--- src/rtl/mem_wb_reg_pkg.sv ---
// Shared MEM/WB definitions: load-type codes, default widths, load classifier.
package mem_wb_reg_pkg;

  localparam int WIDTH_INSTR = 8;
  localparam int WIDTH_LDT   = 3;

  localparam logic [2:0] LD_NONE = 3'd0;
  localparam logic [2:0] LD_W    = 3'd1;
  localparam logic [2:0] LD_H    = 3'd2;
  localparam logic [2:0] LD_HU   = 3'd3;
  localparam logic [2:0] LD_B    = 3'd4;
  localparam logic [2:0] LD_BU   = 3'd5;

  // Codes 6/7 are reserved and behave like LD_NONE.
  function automatic logic is_load(input logic [2:0] ldt);
    return (ldt >= LD_W) && (ldt <= LD_BU);
  endfunction

endpackage

--- src/rtl/mem_wb_reg_load_ext.sv ---
// Load alignment and sign/zero extension with misalignment detection.
module mem_wb_reg_load_ext
  import mem_wb_reg_pkg::*;
#(
  parameter int LDT_W = WIDTH_LDT
) (
  input  logic [31:0]      word,
  input  logic [1:0]       addr,
  input  logic [LDT_W-1:0] loadType,
  output logic [31:0]      ext,
  output logic             misaligned
);

  logic [15:0] half;
  logic [7:0]  byte_sel;

  assign half     = addr[1] ? word[31:16] : word[15:0];
  assign byte_sel = word[8*addr +: 8];

  // Select and extend the addressed lane; flag illegal word/halfword alignment.
  always_comb begin
    ext        = 32'd0;
    misaligned = 1'b0;
    case (loadType)
      LDT_W'(LD_W): begin
        ext        = word;
        misaligned = (addr != 2'd0);
      end
      LDT_W'(LD_H): begin
        ext        = {{16{half[15]}}, half};
        misaligned = addr[0];
      end
      LDT_W'(LD_HU): begin
        ext        = {16'd0, half};
        misaligned = addr[0];
      end
      LDT_W'(LD_B):  ext = {{24{byte_sel[7]}}, byte_sel};
      LDT_W'(LD_BU): ext = {24'd0, byte_sel};
      default:       ext = 32'd0;
    endcase
  end

endmodule

--- src/rtl/mem_wb_reg.sv ---
// MEM/WB pipeline register: load extension, write-back select, retire counter.
module mem_wb_reg
  import mem_wb_reg_pkg::*;
#(
  parameter int INSTR_W = WIDTH_INSTR,
  parameter int LDT_W   = WIDTH_LDT
) (
  input  logic               clk,
  input  logic               reset,
  input  logic               en,
  input  logic               flush,
  input  logic [INSTR_W-1:0] instr_MEM,
  input  logic [31:0]        PC_MEM,
  input  logic               valid_MEM,
  input  logic [31:0]        memAddr_MEM,
  input  logic [31:0]        memReadData_MEM,
  input  logic [LDT_W-1:0]   loadType_MEM,
  input  logic [4:0]         regWriteAddr_MEM,
  input  logic [31:0]        regWriteData_MEM,
  output logic [INSTR_W-1:0] instr_WB,
  output logic [31:0]        PC_WB,
  output logic               valid_WB,
  output logic [31:0]        memReadData_WB,
  output logic [4:0]         regWriteAddr_WB,
  output logic [31:0]        regWriteData_WB,
  output logic               excAdEL_WB,
  output logic [31:0]        retireCnt
);

  logic [31:0] ext;
  logic        mis;
  logic        ld;
  logic [31:0] nxt_mrd;
  logic [31:0] nxt_wdata;
  logic [4:0]  nxt_waddr;
  logic        nxt_exc;
  logic [31:0] retire_q;

  mem_wb_reg_load_ext #(.LDT_W(LDT_W)) u_ext (
    .word      (memReadData_MEM),
    .addr      (memAddr_MEM[1:0]),
    .loadType  (loadType_MEM),
    .ext       (ext),
    .misaligned(mis)
  );

  assign ld = is_load(3'(loadType_MEM));

  // Next-state WB values: a misaligned load or bubble suppresses the write;
  // writes to $0 always carry zero data.
  always_comb begin
    nxt_exc   = valid_MEM & mis;
    nxt_mrd   = mis ? 32'd0 : ext;
    nxt_waddr = (!valid_MEM || mis) ? 5'd0 : regWriteAddr_MEM;
    nxt_wdata = ld ? ext : regWriteData_MEM;
    if (mis || !valid_MEM || regWriteAddr_MEM == 5'd0)
      nxt_wdata = 32'd0;
  end

  // Pipeline register bank: reset > flush (bubble) > hold > capture.
  always_ff @(posedge clk) begin
    if (reset || flush) begin
      instr_WB        <= '0;
      PC_WB           <= 32'd0;
      valid_WB        <= 1'b0;
      memReadData_WB  <= 32'd0;
      regWriteAddr_WB <= 5'd0;
      regWriteData_WB <= 32'd0;
      excAdEL_WB      <= 1'b0;
    end else if (en) begin
      instr_WB        <= instr_MEM;
      PC_WB           <= PC_MEM;
      valid_WB        <= valid_MEM;
      memReadData_WB  <= nxt_mrd;
      regWriteAddr_WB <= nxt_waddr;
      regWriteData_WB <= nxt_wdata;
      excAdEL_WB      <= nxt_exc;
    end
  end

  // Count instructions leaving WB, whether replaced by capture or by a bubble.
  always_ff @(posedge clk) begin
    if (reset)
      retire_q <= 32'd0;
    else if (valid_WB && (en || flush))
      retire_q <= retire_q + 32'd1;
  end

  assign retireCnt = retire_q;

endmodule
--- config.mk ---
export PLATFORM = asap7
export DESIGN_NAME = mem_wb_reg
export DESIGN_NICKNAME = d
export VERILOG_FILES = /design/src/rtl/mem_wb_reg_pkg.sv /design/src/rtl/mem_wb_reg_load_ext.sv /design/src/rtl/mem_wb_reg.sv
export SDC_FILE = /design/constraint.sdc
export NUM_CORES = 1
export LEC_CHECK = 0
export ABC_CLOCK_PERIOD_IN_PS = 520
export BUFFER_PORTS_ARGS = -buffer_cell BUFx4_ASAP7_75t_R
export CAP_MARGIN = 0
export CORE_ASPECT_RATIO = 0.75
export CORE_UTILIZATION = 33
export CORNER = WC
export CTS_CLUSTER_SIZE = 8
export DETAILED_ROUTE_END_ITERATION = 8
export PLACE_DENSITY = 0.63
export RECOVER_POWER = 100
export SLEW_MARGIN = 25
export SYNTH_ARGS = -nofsm -noshare
export SYNTH_HDL_FRONTEND = slang
export SYNTH_SLANG_ARGS = --single-unit
--- constraint.sdc ---
# times in ps, capacitances in fF
create_clock -name clk -period 520 [get_ports clk]
set_input_delay 52 -clock clk [delete_from_list [all_inputs] [get_ports clk]]
set_output_delay 52 -clock clk [all_outputs]
set_load 0.5 [all_outputs]
Yosys cells after proc, flatten, opt, wreduce, memory -nomap -nowiden
Index checks and enable logic that the tools add are counted.
{ "word_totals": {"register_bits": 143} }
{ "op_classes": {"addsub": 1, "magnitude_cmp": 2, "n_bitwise": 1, "eq_ne": 5, "n_shift": 1, "muxes": 7, "reduce_logical": 10} }
{ "ops": {"columns": ["cell", "n"], "rows": [
  ["32-bit case mux with 5 select lines", 1],
  ["32-bit 2-to-1 mux", 3],
  ["32-bit by 1-bit adder with 32-bit output, second input constant", 1],
  ["32-bit by 6-bit variable part select with 8-bit output", 1],
  ["16-bit 2-to-1 mux", 1],
  ["3-bit by 2-bit equality test with 1-bit output, second input constant", 2],
  ["3-bit equality test, second input constant", 2],
  ["5-bit zero test", 1],
  ["5-bit 2-to-1 mux", 1],
  ["1-bit logical OR", 4],
  ["3-bit by 1-bit equality test with 1-bit output, second input constant", 1],
  ["3-bit by 1-bit >= comparator with 1-bit output, second input constant", 1],
  ["3-bit <= comparator, second input constant", 1],
  ["1-bit logical AND", 2],
  ["1-bit case mux with 2 select lines", 1],
  ["2-bit nonzero test", 1],
  ["2-bit OR reduction", 1],
  ["1-bit AND", 1],
  ["1-bit zero test", 1]
]} }

Logic depth before layout (Yosys ltp)
Gate-level depths: netlist (run 1).
{ "depth": {"word_depth": 6, "depth_mapped": 8} }

Modules after synthesis
From an unflattened synthesis (run 1), not the netlist that was laid out.
{ "unflattened": {"hier_cells": 975, "area_unflattened_um2": 114.905} }
{ "modules_own_cells": {"columns": ["module", "seq_area_each_um2", "area_per_inst_um2", "n_inst", "cells_per_inst"], "rows": [
  ["mem_wb_reg", 41.699, 100.587, 1, 840],
  ["mem_wb_reg_load_ext", 0.000, 14.318, 1, 135]
]} }

Worst setup path after synthesis (run 1)
No wires, ideal clock.
{ "synth_path": {"path_type": "register to register", "startpoint": "register retire_q[6] (netlist: retireCnt[6])", "endpoint": "register retire_q[22] (netlist: retireCnt[22])", "path_stages_with_launch": 7, "period_less_slack_ps": 467.5, "slack_ps": 52.5, "path_buffers": 1, "arrival_time_ps": 437.9, "cell_sequence": "DFFHQNx1 OR4x1 OR4x1 OR3x2 BUFx6f OR4x1 NAND2x2"} }
{ "synth_via": {"elab_chain_len": 1} }
{ "synth_lines": {"columns": ["item", "line", "source"], "rows": [
  ["from (decl)", "mem_wb_reg.sv:37", "logic [31:0] retire_q;"],
  ["from (signal assigned)", "mem_wb_reg.sv:86", "retire_q <= retire_q + 32'd1;"],
  ["32-bit by 1-bit adder with 32-bit output", "mem_wb_reg.sv:86", null]
]} }
Every way passes these cells.
A chain may end at the register's enable or synchronous reset.

Final worst setup path (run 1)
{ "layout_path": {"startpoint": "register retire_q[9] (netlist: retireCnt[9])", "endpoint": "register retire_q[31] (netlist: retireCnt[31])"} }
Same word-level chain as after synthesis.

==> flow_summary.json, run 1 <==
{
  "status": "finished, violations left",
  "violations": "max-slew violations",
  "hpwl_mm": 2.23,
  "slew_viol_final": 88,
  "start_util_pct": 33.4,
  "timing.hold.ws_ps": 4.77,
  "m2_length_mm": 1.26,
  "r2r-start": "retireCnt[9]",
  "fin_nets": 1268,
  "cts_root_buf": "BUFx4",
  "cpMostUsedCell": "OR4x1",
  "cts_sinks": 143,
  "yosys.area.top_type": "DFFHQNx1",
  "coreArea_um2": 330,
  "gp_congestion": 0.590,
  "area_growth_pct": 24.6,
  "yosys_warnings": 1,
  "nFillCells": 1663,
  "cts_inserted_buffers": 17,
  "fin_ws_ps": 39.5,
  "start_kind": "flip-flop",
  "drt_iter0_drc": 311,
  "period_minus_slack_ps": 481,
  "wl_per_cell_um": 2.39,
  "layout_common_cells": "261 x BUFx4, 191 x INVx1, 143 x DFFHQNx1",
  "synth-main-ff-cell": "DFFHQNx1",
  "drt-total-wl_mm": 2.98,
  "die_y_um": 17.8,
  "maxSlewHeadroom_pct": -48.8,
  "cts_tree": "built",
  "cellPowerDensity_mw_per_mm2": 4370,
  "power_leakage_nw": 2080,
  "syn-cell-area_um2": 110,
  "top_level_ports": 292,
  "dp.cells": 1203,
  "final_cells": 1246,
  "fp.dieArea_um2": 412,
  "ys_seq_area_share_pct": 37.8,
  "total_power_mw": 0.599,
  "tightestPinTransition_ps": 476,
  "path_cells": "OR4x1, OR4x1, OR3x2, BUFx2, OAI21x1, AND3x1",
  "pre_cts_slack_ps": 48.8,
  "max_freq_mhz": 2080,
  "gr-usage-all-layers_pct": 8.64,
  "drive_above_1_share_pct": 42.0,
  "htree_levels": 4,
  "mostFrequentLayoutCell": "BUFx4",
  "crit_type": "flip-flop to flip-flop",
  "synth_cells": 953,
  "drtPass1Iterations": 4,
  "arrival_ps": 584,
  "cts_buffer_depth": 2,
  "final_util_pct": 41.6,
  "wl_m4_um": 341,
  "grt_max_degree": 88,
  "diodes": 0,
  "required_ps": 623,
  "ys_types": 30,
  "drtAntennaViolNets": 0,
  "maxCapViolations": 0,
  "cpMaxStageDelayCell": "DFFHQNx1",
  "placed_area_um2": 131,
  "port-buffer-count": 261,
  "wl_m3_mm": 1.21,
  "rows": 58,
  "rsz0062_at_grt": "no",
  "setup_tns_ps": 0,
  "cts_resized": 0,
  "critPathMaxFanout": 11,
  "post-route-period-util_pct": 92.4,
  "avgSynthCellArea_um2": 0.116,
  "clk_pin_slew_worst_paths_ps": 24,
  "synth_nets": 1102,
  "grt_pass1_vias": 8045,
  "synthArstFlopShare_pct": 0,
  "grt_pass1_wl_mm": 4.43,
  "synth.top_cells.by_area": "DFFHQNx1 38%, BUFx2 9.7%, INVx1 7.6%",
  "final_area_um2": 137,
  "cp_slowest_stage_delay_ps": 93,
  "min_path_type": "input pin to flip-flop",
  "grt_overflow_total": 0,
  "crit_path_end_kind": "flip-flop",
  "setup_viol": 0,
  "fin_skew_ps": 8.51,
  "hp-start": "reset",
  "ys_ff_latch": 143,
  "drc": 0,
  "synth_top_area_share_pct": 37.8,
  "vias": 8792,
  "ir_drop_mv": 2.09,
  "startpoint": "retireCnt[9]",
  "die_w_um": 23.1,
  "clock_latency_ps": 128,
  "avgViaCountPerCell": 7.06,
  "hold_violations": 0
}
## cell usage after synthesis (all sizes together), types with 10 or more instances
cell type / count
AO32: 48
BUF: 152
DFFHQN: 143
OR4: 24
AND2: 37
OR3: 49
XNOR2: 13
NAND2: 47
NOR2: 32
OA211: 45
INV: 191
AND4: 21
OA21: 30
AO221: 22
OR2: 10
AO21: 34
AND3: 24
OAI21: 14
## registers in the layout, summed over array words and instances, names as in the netlist
name,cells
PC_WB,32
memReadData_WB,32
regWriteData_WB,32
retireCnt,32
instr_WB,8
regWriteAddr_WB,5
excAdEL_WB,1
valid_WB,1
## report_power, final
part | switching [mW] | internal (mW) | total, mW
Clock | 0.109 | 0.136 | 0.245
Sequential | 0.00190 | 0.264 | 0.266
Combinational | 0.0384 | 0.0479 | 0.0879
## metal layers
metal	vias up	track usage [%]
M7	-	0
M5	2	3.11
M4	189	4.46
M3	593	14.4
M1	3441	-
M2	4567	20.9
M6	0	0
## path summary, 6_finish.rpt
check	end	slack, ps	cells past startpoint
hold / removal	retireCnt[28]	5	5
setup / recovery	retireCnt[31]	39	6
hold reg to reg	memReadData_WB[24]	95	2
setup reg to reg	retireCnt[31]	39	6
## what timing repair did
action / CTS / global route
hold buffers: 12 / 1
endpoints found under the hold margin: 8 / 2
setup endpoints to repair: 0 / 0
setup buffers: 0 / 0
## kinds of logic after synthesis
| group | Yosys count | synth area share (%) |
|---|---|---|
| AND/OR/NAND/NOR | 252 | 21.1 |
| AO/OA/AOI/OAI | 202 | 21.4 |
| buffers and inverters | 343 | 17.8 |
| flip-flops | 143 | 37.8 |
| XOR/XNOR | 13 | 1.91 |
## layout make-up
cell class	count	area [µm²]	share of cell area (%)
Clock buffer	19	4.01	2.92
Clock inverter	11	1.18	0.861
Inverter	191	8.35	6.09
Multi-Input combinational cell	467	48.9	35.6
Sequential cell	143	41.7	30.4
Tap cell	116	3.38	2.46
Timing Repair Buffer	299	29.7	21.6
## critical path: cells and delay by family (launching register included)
family | cells | cell delay (ps)
buffers and inverters | 1 | 54
AO/OA/AOI/OAI | 1 | 20
AND/OR/NAND/NOR | 4 | 289
flip-flops | 1 | 92
No activity file was read; power rests on OpenSTA's default activity.
==> run 2: changes to the inputs <==
--- a/config.mk
+++ b/config.mk
@@ -5,7 +5,7 @@
 export SDC_FILE = /design/constraint.sdc
 export NUM_CORES = 1
 export LEC_CHECK = 0
-export ABC_CLOCK_PERIOD_IN_PS = 520
+export ABC_CLOCK_PERIOD_IN_PS = 497
 export BUFFER_PORTS_ARGS = -buffer_cell BUFx4_ASAP7_75t_R
 export CAP_MARGIN = 0
 export CORE_ASPECT_RATIO = 0.75
==> constraint.sdc (replaced) <==
# times in ps, capacitances in fF
create_clock -name clk -period 497 [get_ports clk]
set_input_delay 49.7 -clock clk [delete_from_list [all_inputs] [get_ports clk]]
set_output_delay 49.7 -clock clk [all_outputs]
set_load 0.5 [all_outputs]
==> flow_summary.json, run 2 (synthesized netlist as in run 1, its figures left out) <==
{
  "top_level_ports": 292,
  "maxCapViolations": 0,
  "post-route-period-util_pct": 93.3,
  "crit_type": "flip-flop to flip-flop",
  "rsz0062_at_grt": "no",
  "cts_root_buf": "BUFx4",
  "vias": 8857,
  "p_switching_mw": 0.150,
  "setup_tns_ps": 0,
  "drtPass1Iterations": 4,
  "path_cells": "OR4x1, OR4x1, OR3x1, BUFx6f, OA21x2, OA21x2",
  "coreArea_um2": 330,
  "drive_above_1_share_pct": 42.8,
  "crit_path_end_kind": "flip-flop",
  "combPwrFrac_pct": 13.3,
  "mostFrequentLayoutCell": "BUFx4",
  "arrival_ps": 582,
  "postCtsSetupBuffers": 0,
  "cts_tree": "built",
  "clk_pin_slew_worst_paths_ps": 24,
  "max_freq_mhz": 2160,
  "port-buffer-count": 261,
  "htree_levels": 4,
  "drc": 0,
  "period_minus_slack_ps": 464,
  "min_path_type": "input pin to flip-flop",
  "drtAntennaViolNets": 0,
  "grt_pass1_wl_mm": 4.40,
  "fp.dieArea_um2": 412,
  "setup_viol": 0,
  "switching_share_pct": 21.3,
  "wl_per_cell_um": 2.36,
  "grt_pass1_vias": 7915,
  "layout_common_cells": "261 x BUFx4, 191 x INVx1, 143 x DFFHQNx1",
  "area_growth_pct": 26.9,
  "violations": "max-slew violations",
  "p_int_mw": 0.550,
  "timing.hold.ws_ps": 7.51,
  "cts_inserted_buffers": 17,
  "die_y_um": 17.8,
  "final_area_um2": 140,
  "avgViaCountPerCell": 7.02,
  "fin_nets": 1283,
  "grt_overflow_total": 0,
  "placed_area_um2": 131,
  "start_kind": "flip-flop",
  "start_util_pct": 33.4,
  "tightestPinTransition_ps": 491,
  "gr-usage-all-layers_pct": 8.57,
  "drt_iter0_drc": 212,
  "fin_skew_ps": 8.42,
  "final_cells": 1262,
  "maxSlewHeadroom_pct": -53.4,
  "cts_sinks": 143,
  "required_ps": 615,
  "seqPwrFrac_pct": 39.6,
  "drt-total-wl_mm": 2.98,
  "critPathMaxFanout": 9,
  "die_w_um": 23.1,
  "diodes": 0,
  "slew_viol_final": 162,
  "final_util_pct": 42.4,
  "hold_violations": 0,
  "cts_buffer_depth": 2,
  "cpMaxStageDelayCell": "DFFHQNx1",
  "cellPowerDensity_mw_per_mm2": 5020,
  "rows": 58,
  "hpwl_mm": 2.23,
  "gp_congestion": 0.587,
  "power_frac_clock_pct": 47.1,
  "ir_drop_mv": 2.13,
  "cp_slowest_stage_delay_ps": 95,
  "clock_latency_ps": 128,
  "dp.cells": 1206,
  "power_leakage_nw": 2130,
  "grt_max_degree": 90,
  "status": "finished, violations left"
}
run 2: final timing paths:
check | startpoint | endpoint | slack (ps) | cells past startpoint
setup / recovery | retireCnt[9] | retireCnt[27] | 33 | 6
hold reg to reg | regWriteData_WB[25] | regWriteData_WB[25] | 95 | 2
setup reg to reg | retireCnt[9] | retireCnt[27] | 33 | 6
hold / removal | en | retireCnt[0] | 8 | 4
run 2: layout make-up:
cell class / count / area, µm²
timing repair buffer: 314 / 30.7
tap: 116 / 3.38
sequential: 143 / 41.7
multi-input combinational: 467 / 48.9
inverter: 191 / 8.35
clock inverter: 2 / 0.146
fill: 1655 / 190
clock buffer: 29 / 6.63
run 2: worst max-delay path: cells and delay by family, from the launching register on:
| kind | cells | cell delay [ps] |
|---|---|---|
| AO/OA/AOI/OAI | 2 | 73 |
| buffers and inverters | 1 | 48 |
| flip-flops | 1 | 95 |
| AND/OR/NAND/NOR | 3 | 237 |
run 2: metal layers:
metal	vias to the layer above	wire (µm)	track usage [%]
M1	3473	-	-
M3	629	1190	13.9
M4	194	354	4.53
M2	4561	1240	20.8
M7	-	0	0
M6	0	0	0
M5	0	189	3.42
run 2: timing repair:
| action | CTS | global route |
|---|---|---|
| endpoints found under the hold margin | 8 | 10 |
| hold buffers | 15 | 10 |
| gates resized for setup | 0 | 0 |
run 2: power by group through the flow:
stage	Combinational [mW]	Sequential, mW	Clock (mW)
2_1_floorplan	0.0573	0.287	0
3_5_place_dp	0.0905	0.287	0
3_3_place_gp	0.0904	0.287	0
6_report	0.0933	0.278	0.330
4_1_cts	0.0922	0.278	0.335
5_1_grt	0.0978	0.278	0.345
run 2: stage by stage:
stage / worst slack, ps / total power, mW
final: 33.1 / 0.702
after global routing: 20.1 / 0.721
after CTS: 35.4 / 0.706
after detailed placement: 45.8 / 0.378
after global placement: 45.8 / 0.378
after floorplan: 29.5 / 0.345
